**config.mk**
```make
export PLATFORM = ihp-sg13g2
export DESIGN_NAME = uart_rx_8n1
export DESIGN_NICKNAME = d
export VERILOG_FILES = /design/src/rtl/uart_rx_8n1.sv
export SDC_FILE = /design/constraint.sdc
export NUM_CORES = 1
export LEC_CHECK = 0
export BUFFER_PORTS_ARGS = -buffer_cell sg13g2_buf_2
export CORE_ASPECT_RATIO = 1.25
export CORE_MARGIN = 17
export CORE_UTILIZATION = 40
export CTS_CLUSTER_SIZE = 4
export DETAILED_ROUTE_END_ITERATION = 10
export PLACE_DENSITY = 0.59
export SLEW_MARGIN = 20
export SYNTH_ARGS = -nofsm -noshare
export SYNTH_HDL_FRONTEND = slang
export SYNTH_SLANG_ARGS = --single-unit
```
**constraint.sdc**
```tcl
create_clock -name clk -period 2.8 [get_ports clk]
set_input_delay 0.28 -clock clk [delete_from_list [all_inputs] [get_ports clk]]
set_output_delay 0.28 -clock clk [all_outputs]
set_load 0.01 [all_outputs]
```
**src/rtl/uart_rx_8n1.sv**
```systemverilog
// 8N1 UART receiver with OVERSAMPLE clocks per bit, mid-bit sampling,
// start-glitch rejection and a break state that swallows a held-low line.
module uart_rx_8n1 #(
  parameter int OVERSAMPLE = 16
) (
  input  logic       clk,
  input  logic       rst_n,
  input  logic       rx,
  output logic [7:0] rxbyte,
  output logic       rxdone,
  output logic       framing_err,
  output logic       busy
);
  localparam int CW = $clog2(OVERSAMPLE);
  localparam logic [CW-1:0] CNT_HALF = CW'(OVERSAMPLE/2 - 1);
  localparam logic [CW-1:0] CNT_FULL = CW'(OVERSAMPLE - 1);

  typedef enum logic [2:0] {IDLE, START, DATA, STOP, BREAK} state_t;

  state_t        state;
  logic [CW-1:0] cnt;
  logic [2:0]    bidx;
  logic [7:0]    shreg;
  logic [1:0]    sync;
  logic          rx_s;

  // Reset to idle-high so a line released from reset never looks like a start bit
  always_ff @(posedge clk) begin
    if (!rst_n) sync <= 2'b11;
    else        sync <= {sync[0], rx};
  end
  assign rx_s = sync[1];

  always_ff @(posedge clk) begin
    if (!rst_n) begin
      state       <= IDLE;
      cnt         <= '0;
      bidx        <= '0;
      shreg       <= '0;
      rxbyte      <= '0;
      rxdone      <= 1'b0;
      framing_err <= 1'b0;
      busy        <= 1'b0;
    end else begin
      rxdone      <= 1'b0;
      framing_err <= 1'b0;
      case (state)
        IDLE: begin
          if (!rx_s) begin
            state <= START;
            cnt   <= '0;
            busy  <= 1'b1;
          end
        end
        // Re-check the line half a bit in; a high here was only a glitch
        START: begin
          if (cnt == CNT_HALF) begin
            cnt <= '0;
            if (!rx_s) begin
              state <= DATA;
              bidx  <= '0;
            end else begin
              state <= IDLE;
              busy  <= 1'b0;
            end
          end else begin
            cnt <= cnt + 1'b1;
          end
        end
        DATA: begin
          if (cnt == CNT_FULL) begin
            cnt   <= '0;
            shreg <= {rx_s, shreg[7:1]};
            if (bidx == 3'd7) state <= STOP;
            else              bidx  <= bidx + 3'd1;
          end else begin
            cnt <= cnt + 1'b1;
          end
        end
        STOP: begin
          if (cnt == CNT_FULL) begin
            cnt <= '0;
            if (rx_s) begin
              rxbyte <= shreg;
              rxdone <= 1'b1;
              state  <= IDLE;
              busy   <= 1'b0;
            end else begin
              framing_err <= 1'b1;
              state       <= BREAK;
            end
          end else begin
            cnt <= cnt + 1'b1;
          end
        end
        BREAK: begin
          if (rx_s) begin
            state <= IDLE;
            busy  <= 1'b0;
          end
        end
        default: begin
          state <= IDLE;
          busy  <= 1'b0;
        end
      endcase
    end
  end
endmodule

```
==> summary.md, run 1 <==
| Metric | Value |
|---|---|
| Critical path buffers and inverters | `1` |
| CTS max path bufs | `2` |
| Simple-gate share of the synthesized area | `25.3%` |
| Final net count | `228` |
| Xor/xnor share of the synthesized area | `0%` |
| Avg Inst Size Synth | `16.8 µm²` |
| Final Critical Period | `1.25 ns` |
| CTS resizes | `0` |
| Slowest stage cell on the critical path | `nor4_2` |
| Synth top area share | `53.7%` |
| Yosys top cell by area | `dfrbpq_1` |
| Max-cap viol count | `0` |
| Synth unique cells | `28` |
| Total CTS buffers | `9` |
| Status | `finished, final reports clean` |
| Clock latency on the worst-skew pair | `0.22 ns` |
| Detailed-placement wirelength estimate | `3230 µm` |
| Period utilization | `44.7%` |
| Leak | `230 nW` |
| VDD IR max | `2.08 mV` |
| Combinational power share | `2.6%` |
| Routability cong. | `0.468` |
| Initial antenna violation count | `0` |
| Power density over the cells | `261 nW/µm²` |
| Mapped cell area | `2830 µm²` |
| Antenna Cells | `0` |
| CTS tree | `built` |
| Max H-tree Level | `3` |
| Clock-pin slew on the worst setup and hold paths | `0.04 ns` |
| Slew Limit Headroom | `87.6%` |
| Most frequent cells in the layout | `dfrbpq_1, tiehi, a21oi_1` |
| # DRC | `0` |
| Routed WL | `4250 µm` |
| Mux contribution to synthesized area | `1.35%` |
| Worst-Margin Slew | `0.311 ns` |
| Initial DRT Pass Iterations | `4` |
| Synth top area cells | `dfrbpq_1, a21oi_1, nand2b_1` |
| Element type at the critical path start | `register` |
| Initial Util | `41.6%` |
| Net load switching power | `119 µW` |
| Worst Hold Class | `primary input to register` |
| Core box area | `6790 µm²` |
| Max-slew violations | `0` |
| Final Cell Area | `3230 µm²` |
| Gr ovfl total | `0` |
| First-pass GRT wire length | `7210 µm` |
| Worst setup EP type | `register` |
| Cells after Synth | `168` |
| Worst path top cell family by delay | `simple AND/OR/NAND/NOR gates` |
| RSZ-0062 raised after global routing | `false` |
| Max Freq | `800 MHz` |
| GRT Overall Usage | `4.83%` |
| CP Data Required Time | `2.89 ns` |
| Pins over their fanout limit | `0` |
| Setup TNS | `0 ns` |
| Vias per cell | `5.32` |
| Port Buffers | `13` |
| Worst Setup Path Type | `register to register` |
| Vias | `1,191` |
| Final Hold Fails | `0` |
| # setup viols final | `0` |
| Die W | `109 µm` |
| Switching Fraction | `14.1%` |
| I/O Pins | `14` |
| Number of global-route vias before repair | `1,227` |
| Slowest stage delay, CP | `0.26 ns` |
| Root Buffer | `buf_4` |
| DR WL/cell | `19.0 µm` |
| DR iter-0 viols | `62` |
| Dpl cell area | `3100 µm²` |
| Largest family of logic cells by synthesized area | `simple AND/OR/NAND/NOR gates` |
| Part of the power in registers | `71.3%` |
| Setup bufs post-CTS | `0` |
| DIE AREA | `14,000 µm²` |
| Critical Path Fanout Max | `8` |
| Primary FF master, synth | `dfrbpq_1` |
| FF+latch count, synth | `31` |
| Well Taps | `0` |
| Hold Buf Count CTS | `0` |
| Die Y-Extent | `128 µm` |
| Area growth syn-to-layout | `14.3%` |
| Sequential-to-total area share from yosys stat | `53.7%` |
| Setup Skew | `0.00265 ns` |
| Cell Rows | `24` |
| Overall power | `845 µW` |
| Largest net degree at the start of global routing | `9` |
| Worst path cell trace | `nand3_1 > nor4_2 > buf_1 > nand2b_1 > a21oi_1` |
| Power share of the clock group | `26.1%` |
| Worst EP arrival | `1.34 ns` |
| Sink Count | `31` |
| Internal power | `725 µW` |
| Syn. warnings | `1` |
| Compound-gate portion of the synthesized area | `12.8%` |
| Detail Route Antenna Nets | `0` |
| Fraction of layout cells with a size suffix above 1 | `11.6%` |
-- worst paths after layout --
| kind | to | from | depth (start not counted) | slack (ns) |
|---|---|---|---|---|
| setup / recovery | shreg[3] | cnt[1] | 5 | 1.55 |
| hold / removal | sync[0] | rx | 2 | 0.22 |
| setup reg to reg | shreg[3] | cnt[1] | 5 | 1.55 |
| hold reg to reg | sync[1] | sync[0] | 1 | 0.28 |
-- synth_stat cells, types with 3 or more instances --
cell type  instances
nand2_1           22
o21ai_1            6
a22oi_1            3
nor2_1            14
nand2b_1          22
dfrbpq_1          31
and2_1             3
buf_8              5
or2_1              3
buf_1              3
inv_1              6
nand3_1            4
a21oi_1           26
-- flip-flops by register name, summed over array words and instances, names as in the netlist --
signal	cells
bidx	3
busy	1
cnt	4
framing_err	1
rxbyte	8
rxdone	1
shreg	8
state	3
sync	2
-- per-layer routing --
| metal | vias to the layer above | GRT usage, % | share of wire (%) | wire, µm |
|---|---|---|---|---|
| Metal4 | 0 | 0 | 0.40 | 17 |
| Metal5 | - | 0 | 0 | 0 |
| Metal2 | 513 | 13.9 | 60 | 2560 |
| Metal3 | 8 | 6.60 | 39 | 1670 |
| Metal1 | 670 | - | - | - |
-- metrics by stage --
| step | setup slack [ns] | util (%) | std cells | hold WS (ns) |
|---|---|---|---|---|
| after floorplan | 1.69 | - | 198 | 0.253 |
| after global placement | 1.58 | 45.6 | 214 | 0.268 |
| after detailed placement | 1.55 | 45.6 | 214 | 0.272 |
| after CTS | 1.53 | 47.6 | 224 | 0.213 |
| after global routing | 1.43 | 47.6 | 224 | 0.200 |
| final | 1.55 | 47.6 | 224 | 0.222 |
-- logic make-up (layout without fill, tap and decap cells) --
| kind of cell | after synthesis | after routing |
|---|---|---|
| flip-flops | 31 | 31 |
| multiplexers | 2 | 2 |
| other | 1 | 31 |
| AO/OA/AOI/OAI | 38 | 38 |
| AND/OR/NAND/NOR | 81 | 81 |
| buffers and inverters | 15 | 41 |
-- power groups by stage --
stage               Clock [mW]  Combinational [mW]  Sequential, mW
global placement             0              0.0210           0.609
global route             0.252              0.0251           0.602
floorplan                    0              0.0176           0.609
finish                   0.221              0.0219           0.602
detailed placement           0              0.0214           0.609
CTS                      0.229              0.0215           0.602
-- cell type report --
class                   count  area, µm²
fillers                   415       3560
flip-flops and latches     31       1520
tie cells                  31        225
inverters                   6       32.7
repair buffers             25        205
clock buffers               9        131
clock inverters             1       5.44
multi-input cells         121       1120
(Power assumes the default switching activity.)
==> inputs of run 2 (changes only) <==
ABC_AREA = 1   (was unset)
clock period = 1.2 ns   (was 2.8 ns; I/O delays follow)
==> run 2 against run 1 <==
Net effect:
- sequential power rose to 2.6 times the previous value
- clock skew up 0.0012 ns
- cell area up 0.39%
- power rose to 3.2 times the previous value
- final cell count up 3.6%
- global-route usage up 0.35 points
- first-iteration DRC count up 97%
- non-clock buffer count up 4
- worst hold slack worse by 0.16 ns
- via count up 2.4%
- critical path type unchanged
- largest power group unchanged
==> summary.md, run 2 <==
| Metric | Value |
|---|---|
| Setup Skew | `0.00388 ns` |
| DR iter-0 viols | `122` |
| Fin util | `51.2%` |
| # placed instances | `219` |
| Critical Path Fanout Max | `8` |
| Worst setup EP type | `register` |
| Routed WL | `4400 µm` |
| Mapped cell area | `2700 µm²` |
| CTS max path bufs | `2` |
| Fin cells | `232` |
| Syn. warnings | `1` |
| Die Y-Extent | `126 µm` |
| Period utilization | `91.9%` |
| Element type at the critical path start | `register` |
| CTS tree | `built` |
| Worst EP arrival | `1.20 ns` |
| Worst Hold Class | `primary input to register` |
| Avg Inst Size Synth | `16.1 µm²` |
| Synth top area cells | `dfrbpq_1, a21oi_1, o21ai_1` |
| Sink Count | `31` |
| Worst Setup Path Type | `register to register` |
| Initial Util | `42.5%` |
| Routability cong. | `0.451` |
| Die W | `107 µm` |
| Max Freq | `907 MHz` |
| # DRC | `0` |
| Synth unique cells | `22` |
| Worst hold margin | `0.0610 ns` |
| Synth top area share | `56.3%` |
| Yosys top cell by area | `dfrbpq_1` |
| Initial DRT Pass Iterations | `4` |
| VDD IR max | `17.6 mV` |
| Area growth syn-to-layout | `20.3%` |
| Root Buffer | `buf_4` |
| Regs by FF count | `rxbyte (8), shreg (8), cnt (4)` |
| Well Taps | `0` |
| Final Critical Period | `1.10 ns` |
| Clock latency on the worst-skew pair | `0.22 ns` |
| Setup TNS | `0 ns` |
| Most frequent cells in the layout | `dfrbpq_1, tiehi, a21oi_1` |
| Synth cell count leaders | `dfrbpq_1, a21oi_1, nand2_1` |
| Power density over the cells | `837 nW/µm²` |
| DIE AREA | `13,500 µm²` |
| Detailed-placement wirelength estimate | `3500 µm` |
| FF+latch count, synth | `31` |
| Port Buffers | `13` |
| Most common cell in the synthesized netlist | `dfrbpq_1` |
| Antenna Cells | `0` |
| Leak | `202 nW` |
| Max-slew violations | `0` |
| Fraction of layout cells with a size suffix above 1 | `15.5%` |
| First-pass GRT wire length | `7340 µm` |
| Primary FF master, synth | `dfrbpq_1` |
| Total CTS buffers | `9` |
| Number of global-route vias before repair | `1,225` |
| Initial antenna violation count | `0` |
| Final Hold Fails | `0` |
| Final Cell Area | `3250 µm²` |
| I/O Pins | `14` |
| Cells after Synth | `168` |
| Clock-pin slew on the worst setup and hold paths | `0.04 ns` |
| DR WL/cell | `19.0 µm` |
| Gr ovfl total | `0` |
| Detail Route Antenna Nets | `0` |
| CP Data Required Time | `1.29 ns` |
| Worst-Margin Slew | `0.205 ns` |
| Pins over their fanout limit | `0` |
| Max-cap viol count | `0` |
| Hold Buf Count CTS | `0` |
| GRT Overall Usage | `5.17%` |
| Final net count | `236` |
| Vias per cell | `5.26` |
| Dpl cell area | `3070 µm²` |
| Sequential-to-total area share from yosys stat | `56.3%` |
| Core box area | `6340 µm²` |
| Max H-tree Level | `3` |
| Cell Rows | `23` |
| Largest net degree at the start of global routing | `9` |
| Status | `finished, final reports clean` |
| # setup viols final | `0` |
| Vias | `1,220` |
| Slew Limit Headroom | `91.8%` |
[run 2: cell types whose count changed after synthesis, sizes merged, moves of 3 or more]
| cell | previous run | this run |
|---|---|---|
| nor4 | 3 | 0 |
| nand2b | 23 | 4 |
| inv | 6 | 21 |
| nor3 | 3 | 6 |
| buf | 9 | 5 |
| nand3 | 4 | 10 |
| nor2b | 1 | 7 |
| or2 | 3 | 0 |
| o21ai | 6 | 17 |
| a22oi | 3 | 0 |
[run 2: cell families after synthesis]
kind of cell / share of synthesized area (%)
buf+inv: 7.13
compound gates: 15.4
simple gates: 20.9
other cells: 0.269
flops: 56.3
[run 2: path summary, 6_finish.rpt]
path         cells after the start  slack (ns)  startpoint         to
max                              6         0.1    state[1]  rxbyte[6]
min                              2        0.06          rx    sync[0]
max reg2reg                      6         0.1    state[1]  rxbyte[6]
min reg2reg                      1        0.28     sync[0]    sync[1]
[run 2: report_power, final]
part	internal, mW	total [mW]	switching [mW]
combinational	0.249	0.643	0.394
clock	0.276	0.506	0.230
sequential	1.51	1.57	0.0545
total	2.04	2.72	0.679
[run 2: worst max-delay path, cell delays in order (launching register included)]
cell and delay (ns):
dfrbpq_1 0.20, buf_1 0.11, nand3_1 0.16, nor3_2 0.19, buf_2 0.16, o21ai_1 0.08, a21oi_1 0.07
[run 2: layer usage]
layer | vias to the layer above | track usage [%] | wire length, µm
Metal5 | - | 0 | 0
Metal4 | 0 | 0 | 137
Metal3 | 23 | 7.52 | 1660
Metal2 | 522 | 13.8 | 2610
Metal1 | 675 | - | -
[run 2: layout make-up]
| type | count | area, µm² |
|---|---|---|
| clock inverters | 1 | 5.44 |
| tie cells | 31 | 225 |
| flip-flops and latches | 31 | 1520 |
| repair buffers | 29 | 259 |
| inverters | 21 | 116 |
| clock buffers | 9 | 131 |
| fillers | 388 | 3100 |
| multi-input cells | 110 | 991 |
[run 2: stage by stage]
stage	worst slack [ns]	total power, mW
4_1_cts	0.0704	2.72
2_1_floorplan	0.184	2.04
5_1_grt	-0.0133	2.89
3_5_place_dp	0.0914	2.20
3_3_place_gp	0.133	2.18
6_report	0.0973	2.72
[run 2: repair_timing]
item	CTS	global route
setup buffers	0	3
resized for setup	0	6
endpoints found under the setup margin	0	15
==> inputs of run 3 (changes only) <==
RECOVER_POWER = 25   (was unset)
==> run 3 against run 2 <==
Net effect:
- first-iteration DRC count up 0.82%
- worst setup slack better by 0.0014 ns
- register-to-register slack about the same
- cell area decreased by 0.45%
- fmax rose by 0.13%
- global-route usage stayed put
- die area stayed put
- sequential share of layout area grew 0.21 points
- clock-buffer cell count unchanged
- critical endpoint unchanged
- highest routed layer unchanged
==> summary.md, run 3 (synthesis results as in run 2) <==
| Metric | Value |
|---|---|
| Status | `finished, final reports clean` |
| Antenna Cells | `0` |
| Sequential cell area | `1520 µm²` |
| Vias | `1,229` |
| Setup Skew | `0.00399 ns` |
| Fin cells | `232` |
| Setup TNS | `0 ns` |
| Cell Rows | `23` |
| Worst setup EP type | `register` |
| Period utilization | `91.8%` |
| Max Freq | `908 MHz` |
| Slowest stage cell on the critical path | `dfrbpq_1` |
| Die W | `107 µm` |
| Clock latency on the worst-skew pair | `0.22 ns` |
| Place WS | `0.0914 ns` |
| Routability cong. | `0.451` |
| Gr ovfl total | `0` |
| Number of global-route vias before repair | `1,225` |
| Total CTS buffers | `9` |
| Power share of the clock group | `18.7%` |
| Element type at the critical path start | `register` |
| Fraction of layout cells with a size suffix above 1 | `12.1%` |
| Part of the power in registers | `57.8%` |
| Multi-input gate area | `991 µm²` |
| Net load switching power | `680 µW` |
| Worst hold margin | `0.0611 ns` |
| Final Critical Period | `1.10 ns` |
| Initial DRT Pass Iterations | `4` |
| Regs by FF count | `rxbyte (8), shreg (8), cnt (4)` |
| Vias per cell | `5.30` |
| Critical Path Fanout Max | `8` |
| Internal power | `2.04 mW` |
| Fin util | `50.9%` |
| Final WS setup | `0.0987 ns` |
| Largest net degree at the start of global routing | `9` |
| Worst path cell trace | `buf_1 > nand3_1 > nor3_2 > buf_2 > o21ai_1 > a21oi_1` |
| Pins over their fanout limit | `0` |
| Dpl cell area | `3070 µm²` |
| Worst EP arrival | `1.19 ns` |
| Core box area | `6340 µm²` |
| Max H-tree Level | `3` |
| CP Data Required Time | `1.29 ns` |
| Most frequent cells in the layout | `dfrbpq_1, tiehi, a21oi_1` |
| Detailed-placement wirelength estimate | `3500 µm` |
| Power density over the cells | `841 nW/µm²` |
| Routed WL | `4380 µm` |
| Critical path buffers and inverters | `2` |
| Final Cell Area | `3230 µm²` |
| Slew Limit Headroom | `92.0%` |
| CTS tree | `built` |
| Worst Hold Class | `primary input to register` |
| VDD IR max | `17.7 mV` |
| Root Buffer | `buf_4` |
| CTS max path bufs | `2` |
| Area growth syn-to-layout | `19.8%` |
| # placed instances | `219` |
| Port Buffers | `13` |
| Well Taps | `0` |
| Worst Setup Path Type | `register to register` |
| # DRC | `0` |
| Max-cap viol count | `0` |
| Slowest stage delay, CP | `0.20 ns` |
| DR iter-0 viols | `123` |
| Worst path top cell family by delay | `simple AND/OR/NAND/NOR gates` |
| Leak | `202 nW` |
| Final Hold Fails | `0` |
| Combinational power share | `23.6%` |
| Max-slew violations | `0` |
| First-pass GRT wire length | `7340 µm` |
| Initial Util | `42.5%` |
| DR WL/cell | `18.9 µm` |
| Worst-Margin Slew | `0.201 ns` |
| Clock-pin slew on the worst setup and hold paths | `0.04 ns` |
| Switching Fraction | `25.0%` |
| I/O Pins | `14` |
| DIE AREA | `13,500 µm²` |
| Die Y-Extent | `126 µm` |
| Initial antenna violation count | `0` |
| GRT Overall Usage | `5.17%` |
| Overall power | `2.72 mW` |
| Detail Route Antenna Nets | `0` |
| Final net count | `236` |
| Sink Count | `31` |
| # setup viols final | `0` |
| Fill cells | `391` |
run 3: cell types whose count changed in the layout (fill, tap and decap cells not counted):
cell,change
buf_1,+8
buf_2,-8
run 3: power by group through the flow:
stage	clock network (mW)	registers, mW	logic [mW]
after floorplan	0	1.57	0.463
after global placement	0	1.58	0.595
after CTS	0.530	1.57	0.622
final	0.507	1.57	0.640
after global routing	0.580	1.58	0.730
after detailed placement	0	1.58	0.619
run 3: path summary, 6_finish.rpt:
check / slack, ns / to / start / cells after the start
setup reg to reg: 0.1 / rxbyte[6] / state[1] / 6
setup / recovery: 0.1 / rxbyte[6] / state[1] / 6
hold reg to reg: 0.28 / sync[1] / sync[0] / 1
hold / removal: 0.06 / sync[0] / rx / 2
run 3: repair_timing:
item	CTS	global route
setup endpoints to repair	0	15
hold buffers	0	0
setup buffers	0	3
gates resized for setup	0	6
run 3: area by class of cell:
| class | count | area share (%) |
|---|---|---|
| Clock buffer | 9 | 4.04 |
| Clock inverter | 1 | 0.168 |
| Inverter | 21 | 3.59 |
| Tie cell | 31 | 6.96 |
| Timing Repair Buffer | 29 | 7.58 |
| Sequential cell | 31 | 47.0 |
| Multi-Input combinational cell | 110 | 30.7 |
run 3: layer usage:
metal   wire length (µm)  track usage, %  vias up  part of all wire (%)
Metal4               189               0        0                   4.3
Metal1                 -               -      675                     -
Metal5                 0               0        -                     0
Metal2              2530            13.8      522                    58
Metal3              1660            7.52       32                    38
